==> src/rtl/lzd_normalize_48_pkg.sv <==
// Shared constants for the AWGN log-path normaliser (leading-zero detector + shifter).
package awgn_consts;

  localparam int SAMPLE_W   = 48;
  localparam int SHIFT_W    = 6;
  localparam int GROUP_W    = 8;
  localparam int NUM_GROUPS = SAMPLE_W / GROUP_W;
  localparam int LZ8_W      = 3;

  // Count reported for an all-zero sample; drives the shifter to a zero result.
  localparam logic [SHIFT_W-1:0] LZ_ALL_ZERO = 6'd48;

  // Per-group leading-zero counts, index 0 is the most significant group.
  typedef logic [NUM_GROUPS-1:0][LZ8_W-1:0] lz8_vec_t;

endpackage

==> src/rtl/lzd_normalize_48_lzd8.sv <==
// Combinational 8-bit leading-zero count with a non-zero flag.
module lzd8
  import awgn_consts::*;
(
  input  logic [GROUP_W-1:0] data,
  output logic [LZ8_W-1:0]   lz,
  output logic               nz
);

  // Priority encode from the MSB; the count is a don't-care (7) when the group is zero.
  always_comb begin
    lz = 3'd7;
    nz = |data;
    casez (data)
      8'b1???????: lz = 3'd0;
      8'b01??????: lz = 3'd1;
      8'b001?????: lz = 3'd2;
      8'b0001????: lz = 3'd3;
      8'b00001???: lz = 3'd4;
      8'b000001??: lz = 3'd5;
      8'b0000001?: lz = 3'd6;
      default:     lz = 3'd7;
    endcase
  end

endmodule

==> src/rtl/lzd_normalize_48.sv <==
// Two-stage pipelined leading-zero detector; sample and count leave aligned for the shifter.
module lzd_normalize_48
  import awgn_consts::*;
#(
  parameter int W = SAMPLE_W
) (
  input  logic               clk,
  input  logic               rst_n,
  input  logic               ce,
  input  logic               in_valid,
  input  logic [W-1:0]       num,
  output logic               out_valid,
  output logic [W-1:0]       num_q,
  output logic [SHIFT_W-1:0] shift_needed,
  output logic               all_zero
);

  logic [NUM_GROUPS-1:0] nz_c;
  lz8_vec_t              lz8_c;

  logic                  s1_valid;
  logic [W-1:0]          s1_num;
  logic [NUM_GROUPS-1:0] s1_nz;
  lz8_vec_t              s1_lz8;

  logic [SHIFT_W-1:0]    shift_c;
  logic                  zero_c;

  // Group k covers the k-th byte counted from the MSB, so lower k means more significant.
  for (genvar k = 0; k < NUM_GROUPS; k++) begin : g_grp
    lzd8 u_lzd8 (
      .data (num[W-1-GROUP_W*k -: GROUP_W]),
      .lz   (lz8_c[k]),
      .nz   (nz_c[k])
    );
  end

  // Stage 1 captures the per-group flags and counts alongside the raw sample.
  always_ff @(posedge clk or negedge rst_n) begin
    if (!rst_n) begin
      s1_valid <= 1'b0;
      s1_num   <= '0;
      s1_nz    <= '0;
      s1_lz8   <= '0;
    end else if (ce) begin
      s1_valid <= in_valid;
      s1_num   <= num;
      s1_nz    <= nz_c;
      s1_lz8   <= lz8_c;
    end
  end

  // Pick the most significant non-zero group; scanning upward lets lower k overwrite higher k.
  always_comb begin
    shift_c = LZ_ALL_ZERO;
    zero_c  = 1'b1;
    for (int k = NUM_GROUPS - 1; k >= 0; k--) begin
      if (s1_nz[k]) begin
        shift_c = SHIFT_W'(GROUP_W * k) + SHIFT_W'(s1_lz8[k]);
        zero_c  = 1'b0;
      end
    end
  end

  // Stage 2 registers the aligned sample, count and flags that feed the shifter directly.
  always_ff @(posedge clk or negedge rst_n) begin
    if (!rst_n) begin
      out_valid    <= 1'b0;
      num_q        <= '0;
      shift_needed <= '0;
      all_zero     <= 1'b0;
    end else if (ce) begin
      out_valid    <= s1_valid;
      num_q        <= s1_num;
      shift_needed <= shift_c;
      all_zero     <= zero_c;
    end
  end

endmodule
==> config.mk <==
export PLATFORM = ihp-sg13g2
export DESIGN_NAME = lzd_normalize_48
export DESIGN_NICKNAME = d
export VERILOG_FILES = /design/src/rtl/lzd_normalize_48_pkg.sv /design/src/rtl/lzd_normalize_48_lzd8.sv /design/src/rtl/lzd_normalize_48.sv
export SDC_FILE = /design/constraint.sdc
export NUM_CORES = 1
export LEC_CHECK = 0
export BUFFER_PORTS_ARGS = -buffer_cell sg13g2_buf_2
export CAP_MARGIN = 25
export CORE_MARGIN = 24
export CORE_UTILIZATION = 60
export CTS_BUF_LIST = sg13g2_buf_2
export DETAILED_ROUTE_END_ITERATION = 6
export GPL_ROUTABILITY_DRIVEN = 0
export HOLD_SLACK_MARGIN = 0.05
export PLACE_DENSITY = 0.93
export SYNTH_ARGS = -nofsm -noshare
export SYNTH_HDL_FRONTEND = slang
export SYNTH_SLANG_ARGS = --single-unit
==> constraint.sdc <==
create_clock -name clk -period 1.55 [get_ports clk]
set_input_delay 0.0775 -clock clk [delete_from_list [all_inputs] [get_ports clk]]
set_output_delay 0.0775 -clock clk [all_outputs]
set_load 0.02 [all_outputs]
==> run_results.csv, run 1 <==
group,metric,value,unit
power_and_ir_drop,vdd_drop_max,0.004569,V
run,cap_violations,0,
clock_network,numCtsBuffers,49,
place,dp_cells,533,
final_layout,fin_nets,690,
clock_network,cts_sinks,129,
critical_path,r2r_cells,4,
synthesis,synthTopCellsByArea,"dfrbpq_1, mux2_1, nor2_1",
clock_network,cts_root_buf,"buf_2",
min_path,min_path_type,"input pin to flip-flop",
power_and_ir_drop,p_per_area,584.6,nW/µm²
sta,clock_skew,0.01884,ns
route,vias,3833,
global_routing,antenna_found_initial,0,
sta,drv_fanout,1,
sta,final_hold_viol_count,0,
critical_path,cp-start-kind,"input pin",
place,hpwl,13690,µm
power_and_ir_drop,internal_power,5.897,mW
synthesis,yosysUniqueCellTypes,24,
clock_network,cts_tree,"done",
route,antenna_left,0,
critical_path,r2r_setup_slack,0.64,ns
synthesis,synth_top_area_share,63.83,%
route,metal4_wirelength,231,µm
route,drt_pass1_iterations,4,
synthesis,yosysTopAreaCell,"dfrbpq_1",
power_and_ir_drop,cellLeakagePower,333.0,nW
sta,relSlewSlack,89.38,%
status,status,"finished with violations",
route,avgRoutedWirePerCell,30.65,µm
clock_network,cts-hold-fix-buffers,54,
power_and_ir_drop,combPwrFrac,11.6,%
synthesis,synth_fp_nets,442,
route,drc,0,
sta,finalCritPeriodShare,74.85,%
final_layout,layout-drive-gt1-share,26.84,%
place,port_buffers,107,
synthesis,syn_avg_cell_area,25.39,µm²
final_layout,diodes,0,
route,metal3RoutedLength,8428,µm
power_and_ir_drop,clkPwrFrac,19.8,%
die,taps,0,
critical_path,worst-path-max-fanout,4,
power_and_ir_drop,power_switching,1.329,mW
sta,post-route-min-period,1.160,ns
clock_network,clockBufferDepth,3,
status,violations,"fanout limit",
critical_path,cp-endpoint,"s1_nz[0]",
die,ioPinCount,108,
die,start_util,61.93,%
sta,slew_violations,0,
sta,max_freq,0.8619,GHz
clock_network,clock_latency,0.40,ns
critical_path,critical_path_required,1.82,ns
route,via_per_inst,6.017,
die,core-area,15990,µm²
critical_path,critPathKind,"input pin to flip-flop",
die,die_y,176.5,µm
critical_path,cp-startpoint,"num[47]",
global_routing,grt_pass1_wl,29940,µm
sta,worst_pin_slew,0.2663,ns
power_and_ir_drop,swShare,18.40,%
sta,rsz0062_at_grt,"no",
clock_network,postCtsSetupRepairBufs,0,
critical_path,rr_startpoint,"s1_nz[0]",
final_layout,layout-area-overhead-vs-synth,24.85,%
route,wl_metal2,10860,µm
sta,hold_slack,0.2280,ns
sta,finalSetupTns,0,ns
die,rows,33,
synthesis,postSynthCellCount,390,
sta,finalSetupViolCount,0,
critical_path,end_kind,"flip-flop",
critical_path,arrival,1.43,ns
critical_path,r2r-end,"shift_needed[0]",
clock_network,cts.repair.resized,0,
synthesis,ys_ff_latch,129,
global_routing,grt_usage,8.505,%
clock_network,ctsHtreeMaxLevel,5,
global_routing,grt.overflow.total,0,
power_and_ir_drop,pwr-share-seq,68.6,%
final_layout,stdcell_area,12360,µm²
die,chipWidth,176.5,µm
final_layout,finalNonFillerCells,637,
synthesis,ys_seq_area_share,63.83,%
route,drtIter0Drc,189,
synthesis,synth_area,9901,µm²
synthesis,yosys_warnings,1,
die,die-area,31140,µm²
place,placedInstanceArea,11030,µm²
global_routing,grt_pass1_vias,4191,
global_routing,grt_max_degree,17,
clock_network,clk_pin_slew,0.06,ns
route,wl,19520,µm
==> per-stage QoR <==
| stage | setup slack [ns] | power, mW | util, % |
|---|---|---|---|
| 6_report | 0.3898 | 7.226 | 77.32 |
| 5_1_grt | 0.3671 | 7.492 | 77.32 |
| 4_1_cts | 0.4322 | 7.233 | 77.32 |
| 3_5_place_dp | 0.5782 | 5.767 | 68.99 |
| 3_3_place_gp | 0.6352 | 5.733 | 68.99 |
| 2_1_floorplan | 0.7907 | 5.401 | - |
==> cells by family after synthesis <==
group | synth area share, %
flip-flops | 63.83
AO/OA/AOI/OAI | 3.262
buffers and inverters | 3.225
AND/OR/NAND/NOR | 8.576
multiplexers | 21.11
==> worst max-delay path, stage by stage <==
cell and delay (ns):
dlygate4sd3_1 0.36, buf_2 0.10, nor4_2 0.18, nand3b_1 0.16, nor4_2 0.12, dlygate4sd3_1 0.41, nor2_1 0.03
==> placed cells by master (no fill, tap or decap), drive strengths merged <==
| master | n |
|---|---|
| nand4 | 2 |
| nor2b | 12 |
| mux2 | 115 |
| nand3 | 8 |
| o21ai | 16 |
| nand3b | 7 |
| dlygate4sd3 | 54 |
| nor2 | 21 |
| nand2 | 3 |
| nand2b | 4 |
| a21oi | 13 |
| inv | 12 |
| a221oi | 3 |
| dfrbpq | 129 |
| nor4 | 8 |
| buf | 211 |
| nor3 | 15 |
| or3 | 4 |
==> worst min-delay path by stage <==
stage          slack [ns]          to      from  cells after the start
2_1_floorplan        0.17    all_zero     rst_n                      0
3_3_place_gp         0.27    s1_valid  in_valid                      2
3_5_place_dp         0.27    s1_valid  in_valid                      2
4_1_cts              0.22  s1_num[33]   num[33]                      3
5_1_grt              0.17  s1_num[33]   num[33]                      3
6_report             0.23  s1_num[33]   num[33]                      3
==> flip-flops by register name (all words and copies together), names as in the netlist <==
register      cells
num_q            48
s1_num           48
s1_lz8           18
s1_nz             6
shift_needed      6
all_zero          1
out_valid         1
s1_valid          1
==> power groups by stage <==
stage	registers [mW]	clock network (mW)	logic (mW)
after CTS	4.96	1.43	0.841
after global placement	5.00	0	0.733
final	4.96	1.43	0.838
after detailed placement	5.01	0	0.755
after global routing	4.98	1.61	0.901
after floorplan	5.09	0	0.315
==> routing by layer <==
layer | GRT usage (%) | share of wire (%) | up-vias
Metal5 | 0 | 0 | -
Metal4 | 0 | 1.2 | 0
Metal2 | 21.84 | 56 | 1789
Metal1 | - | - | 1993
Metal3 | 13.15 | 43 | 51
==> layout make-up <==
class | count | area (µm²)
Inverter | 11 | 59.88
Clock inverter | 1 | 5.443
Fill cell | 576 | 3625
Multi-Input combinational cell | 231 | 3262
Timing Repair Buffer | 216 | 2270
Sequential cell | 129 | 6320
Clock buffer | 49 | 444.5
==> synthesized netlist by cell type <==
library cell	n
dfrbpq_1	129
nand4_1	2
mux2_1	113
nor2b_1	11
o21ai_1	16
buf_4	8
inv_1	11
or3_1	4
a221oi_1	3
nand2_1	3
mux2_2	2
nor2b_2	1
buf_2	8
nand3b_1	7
buf_8	3
nand2b_1	4
nor2_2	1
nor3_1	15
nor4_2	6
a21oi_2	3
nor2_1	20
nand3_1	8
a21oi_1	10
nor4_1	2
Note: power is estimated with default switching activity, not from simulation.
==> inputs of run 2 (changes only) <==
CORE_UTILIZATION = 56   (was 60)
PLACE_DENSITY = 0.88   (was 0.93)
clock period = 1.07 ns   (was 1.55 ns; I/O delays follow)
==> run 2 against run 1 <==
The flow finishes with violations (fanout limit, setup timing). Final area rose by 1.7%. Combinational power rose by 50%. Register-to-register slack got worse by 0.46 ns. Die area rose by 5.2%. Critical path depth fell by 1. Worst setup slack got worse by 0.40 ns. Global-route usage fell by 0.26 points. Largest power group unchanged.
==> run_results.csv, run 2 (synthesis gave the netlist of run 1 again) <==
group,metric,value,unit
critical_path,rr_startpoint,"s1_lz8[0]",
route,wl_metal2,11290,µm
critical_path,r2r_cells,4,
power_and_ir_drop,power_switching,1.959,mW
power_and_ir_drop,pwr-share-seq,68.2,%
clock_network,cts_sinks,129,
critical_path,end_kind,"flip-flop",
sta,clock_skew,0.02228,ns
sta,max_freq,0.9266,GHz
final_layout,fin_nets,700,
place,dp_cells,529,
clock_network,clock_latency,0.41,ns
place,hpwl,13880,µm
clock_network,cts_root_buf,"buf_2",
die,die_y,181.0,µm
route,wl,19940,µm
global_routing,antenna_found_initial,0,
route,antenna_left,0,
power_and_ir_drop,combPwrFrac,12.0,%
sta,final_hold_viol_count,0,
run,cap_violations,0,
die,taps,0,
route,via_per_inst,6.093,
sta,finalSetupViolCount,1,
route,drt_pass1_iterations,4,
place,port_buffers,107,
final_layout,finalNonFillerCells,647,
global_routing,grt_max_degree,17,
sta,finalCritPeriodShare,100.9,%
sta,worst_pin_slew,0.2371,ns
power_and_ir_drop,vdd_drop_max,0.009225,V
critical_path,cp-endpoint,"s1_lz8[0]",
place,post-place-ws,0.1514,ns
route,avgRoutedWirePerCell,30.83,µm
critical_path,cp_slowest_cell,"dlygate4sd3_1",
power_and_ir_drop,cellLeakagePower,391.8,nW
status,violations,"fanout limit, setup timing",
global_routing,grt_pass1_vias,4365,
critical_path,arrival,1.38,ns
final_layout,layout-area-overhead-vs-synth,27.03,%
die,die-area,32750,µm²
clock_network,cts.repair.resized,0,
critical_path,critPathMaxStageDelay,0.38,ns
sta,relSlewSlack,90.54,%
clock_network,clockBufferDepth,3,
sta,finalSetupTns,-0.009197,ns
global_routing,grt_usage,8.241,%
critical_path,r2r-end,"s1_lz8[0]",
critical_path,path_cells,"dlygate4sd3_1 -> buf_2 -> nor4_2 -> nand3b_1 -> o21ai_1 -> dlygate4sd3_1",
status,status,"finished with violations",
die,rows,34,
power_and_ir_drop,internal_power,8.581,mW
critical_path,cp-start-kind,"input pin",
power_and_ir_drop,clkPwrFrac,19.9,%
global_routing,grt_pass1_wl,31170,µm
route,vias,3942,
route,metal4_wirelength,335,µm
critical_path,r2r_setup_slack,0.18,ns
die,chipWidth,181.0,µm
min_path,min_path_type,"input pin to flip-flop",
final_layout,layout_common_cells,"buf_2, dfrbpq_1, mux2_1, dlygate4sd3_1, buf_1",
final_layout,layout-drive-gt1-share,28.59,%
clock_network,clk_pin_slew,0.05,ns
clock_network,cts_tree,"done",
critical_path,cp-startpoint,"num[47]",
final_layout,final_common_cell,"buf_2",
critical_path,path_common_cell,"dlygate4sd3_1",
route,drtIter0Drc,183,
clock_network,numCtsBuffers,49,
global_routing,grt.overflow.total,0,
final_layout,diodes,0,
critical_path,critPathKind,"input pin to flip-flop",
route,metal3RoutedLength,8323,µm
critical_path,worst-path-max-fanout,4,
sta,slew_violations,0,
final_layout,filler_cell_count,659,
die,core-area,17090,µm²
power_and_ir_drop,swShare,18.59,%
clock_network,ctsHtreeMaxLevel,5,
sta,post-route-min-period,1.079,ns
sta,drv_fanout,1,
sta,rsz0062_at_grt,"no",
sta,fin_ws,-0.009197,ns
die,ioPinCount,108,
route,drc,0,
power_and_ir_drop,p_per_area,838.1,nW/µm²
final_layout,reg_top3,"num_q x48, s1_num x48, s1_lz8 x18",
die,start_util,57.94,%
critical_path,critical_path_required,1.37,ns
==> run 2: stage by stage <==
step           hold WS, ns  utilization, %  power, mW  instance area [µm²]
3_5_place_dp        0.2592           64.47      8.360                11020
5_1_grt            0.05695           73.60      10.91                12580
2_1_floorplan       0.1505               -      7.823                 9901
3_3_place_gp        0.2449           64.47      8.309                11020
6_report           0.05529           73.60      10.54                12580
4_1_cts            0.06456           73.03      10.51                12480
==> run 2: layer usage <==
metal	global-route usage (%)	part of all wire, %	up-vias
Metal5	0	0	-
Metal4	0	1.7	0
Metal3	12.37	42	70
Metal2	21.65	57	1867
Metal1	-	-	2005
==> run 2: layout make-up <==
type	instances	area (µm²)	share of cell area [%]
clock buffer	49	444.5	3.534
clock inverter	1	5.443	0.04328
inverter	11	59.88	0.4761
multi-input combinational	231	3262	25.94
sequential	129	6320	50.25
timing repair buffer	226	2486	19.76
==> run 2: what timing repair did <==
action | in CTS | in global routing
endpoints found under the hold margin | 77 | 6
setup buffers | 0 | 0
endpoints found under the setup margin | 0 | 1
hold buffers | 62 | 7
==> run 2: worst min-delay path by stage <==
stage,from,end,slack [ns],depth (start not counted)
after floorplan,rst_n,all_zero,0.15,0
after global placement,in_valid,s1_valid,0.24,2
after detailed placement,num[8],s1_num[8],0.26,2
after CTS,ce,s1_lz8[10],0.06,3
after global routing,ce,num_q[41],0.06,3
final,ce,s1_nz[3],0.06,5
==> run 2: critical path, delay by kind of cell <==
| kind | cells | cell delay, ns |
|---|---|---|
| AND/OR/NAND/NOR | 2 | 0.35 |
| buffers and inverters | 3 | 0.85 |
| AO/OA/AOI/OAI | 1 | 0.12 |
==> run 2: power groups by stage <==
stage,sequential (mW),clock [mW],combinational (mW)
2_1_floorplan,7.37,0,0.456
3_3_place_gp,7.25,0,1.06
3_5_place_dp,7.26,0,1.10
4_1_cts,7.19,2.08,1.25
5_1_grt,7.22,2.33,1.36
6_report,7.19,2.09,1.26
==> inputs of run 3 (changes only) <==
ABC_CLOCK_PERIOD_IN_PS = 1070   (was not set)
CORE_ASPECT_RATIO = 0.5   (was not set)
SETUP_SLACK_MARGIN = 0.02   (was not set)
==> run 3 against run 2 <==
Maximum frequency grew 27%. Global-route usage decreased by 0.88 points. Non-clock buffer count fell by 15. Combinational power shrank 5%. Clock skew grew 0.0040 ns. Wire length fell by 7.7%. Critical endpoint is now s1_num[0]. The run ends with fanout limit unresolved.
==> run_results.csv, run 3 (synthesis gave the netlist of run 1 again) <==
group,metric,value,unit
status,status,"finished with violations",
status,violations,"fanout limit",
critical_path,r2r_cells,4,
sta,finalCritPeriodShare,79.37,%
route,via_per_inst,5.960,
sta,max_freq,1.177,GHz
die,chipWidth,236.0,µm
final_layout,layout_common_cells,"buf_2, dfrbpq_1, mux2_1, dlygate4sd3_1, buf_1",
critical_path,cp-startpoint,"ce",
final_layout,filler_cell_count,662,
clock_network,cts_sinks,129,
final_layout,diodes,0,
power_and_ir_drop,power,10.45,mW
global_routing,grt.overflow.total,0,
critical_path,cp-start-kind,"input pin",
critical_path,arrival,1.13,ns
clock_network,clockBufferDepth,3,
clock_network,clk_pin_slew,0.05,ns
sta,slew_violations,0,
global_routing,grt_pass1_vias,4125,
route,drc,0,
die,rows,24,
final_layout,multi_input_area,3262,µm²
sta,post-route-min-period,0.8493,ns
route,metal3RoutedLength,7618,µm
route,drtIter0Drc,314,
critical_path,cp-endpoint,"s1_num[0]",
global_routing,antenna_found_initial,0,
final_layout,finalNonFillerCells,632,
route,wl_metal2,10320,µm
die,start_util,58.15,%
power_and_ir_drop,vdd_drop_max,0.006460,V
clock_network,numCtsBuffers,49,
die,taps,0,
clock_network,cts_root_buf,"buf_2",
global_routing,grt_usage,7.361,%
critical_path,path_cells,"dlygate4sd3_1 -> buf_2 -> buf_1 -> buf_1 -> mux2_1",
final_layout,stdcell_area,12360,µm²
clock_network,cts_tree,"done",
place,hpwl,13340,µm
clock_network,clock_latency,0.42,ns
final_layout,reg_top3,"num_q x48, s1_num x48, s1_lz8 x18",
sta,rsz0062_at_grt,"no",
critical_path,r2r_setup_slack,0.22,ns
critical_path,worst-path-max-fanout,8,
final_layout,final_common_cell,"buf_2",
sta,finalSetupViolCount,0,
place,port_buffers,107,
critical_path,worst-path-stages,5,
critical_path,critical_path_required,1.35,ns
sta,worst_pin_slew,0.2377,ns
run,cap_violations,0,
die,ioPinCount,108,
clock_network,postCtsSetupRepairBufs,0,
place,post-place-ws,0.1767,ns
min_path,worstHoldStart,"in_valid",
final_layout,layout-area-overhead-vs-synth,24.87,%
critical_path,critPathMaxStageDelay,0.35,ns
die,core-area,17030,µm²
global_routing,grt_max_degree,17,
critical_path,critPathKind,"input pin to flip-flop",
critical_path,r2r-end,"shift_needed[1]",
route,wl,18410,µm
sta,final_hold_viol_count,0,
place,placedInstanceArea,11080,µm²
final_layout,fin_nets,685,
critical_path,critical-path-top-delay-family,"buffers and inverters",
sta,clock_skew,0.02632,ns
critical_path,cp_slowest_cell,"dlygate4sd3_1",
sta,fin_ws,0.2207,ns
place,dp_cells,531,
die,die-area,33520,µm²
power_and_ir_drop,p_per_area,845.0,nW/µm²
clock_network,ctsHtreeMaxLevel,5,
sta,drv_fanout,1,
route,drt_pass1_iterations,4,
power_and_ir_drop,cellLeakagePower,397.2,nW
critical_path,end_kind,"flip-flop",
die,die_y,142.0,µm
route,antenna_left,0,
critical_path,rr_startpoint,"s1_nz[5]",
critical_path,path_common_cell,"buf_1",
critical_path,crit_buf_inv,4,
route,vias,3767,
sta,finalSetupTns,0,ns
sta,relSlewSlack,90.52,%
min_path,min_path_type,"input pin to flip-flop",
final_layout,layout-drive-gt1-share,28.96,%
final_layout,seqCellArea,6320,µm²
route,avgRoutedWirePerCell,29.13,µm
global_routing,grt_pass1_wl,28250,µm
route,metal4_wirelength,465,µm
run 3: cell count changes in the layout (fill, tap and decap cells not counted), sizes merged:
| cell | previous run | this run |
|---|---|---|
| buf | 207 | 209 |
| dlygate4sd3 | 68 | 51 |
run 3: where the power goes:
| part | internal [mW] | switching [mW] | total (mW) |
|---|---|---|---|
| Combinational | 0.653 | 0.551 | 1.20 |
| Clock | 0.898 | 1.17 | 2.07 |
| Sequential | 7.00 | 0.177 | 7.18 |
| Total | 8.55 | 1.90 | 10.4 |
run 3: area by class of cell:
cell class	count	area share (%)
clock buffers	49	3.596
clock inverters	1	0.04403
inverters	11	0.4843
multi-input cells	231	26.39
flip-flops and latches	129	51.12
repair buffers	211	18.37
run 3: worst register-to-register path: cells and delay by family, from the launching register on:
family           cells  stage delay, ns
AND/OR/NAND/NOR      2            0.33
flip-flops           1            0.20
AO/OA/AOI/OAI        2            0.18
run 3: worst min path at each step:
stage,slack [ns],endpoint,depth (start not counted)
floorplan,0.15,all_zero,0
global placement,0.24,s1_valid,2
detailed placement,0.25,s1_valid,2
CTS,0.18,s1_valid,3
global route,0.15,s1_valid,3
finish,0.21,s1_valid,3
run 3: per-layer routing:
layer	vias to the layer above	part of all wire [%]	global-route usage (%)
Metal2	1715	56	18.93
Metal4	0	2.5	0.3070
Metal1	1969	-	-
Metal5	-	0	0
Metal3	83	41	11.17
run 3: what timing repair did:
item,4_1_cts,5_1_grt
endpoints found under the hold margin,90,0
hold buffers,51,0
gates resized for setup,0,0
run 3: stage by stage:
step	hold slack [ns]	utilization (%)
floorplan	0.1505	-
global placement	0.2427	65.08
detailed placement	0.2459	65.08
CTS	0.1788	72.61
global route	0.1543	72.61
finish	0.2067	72.61
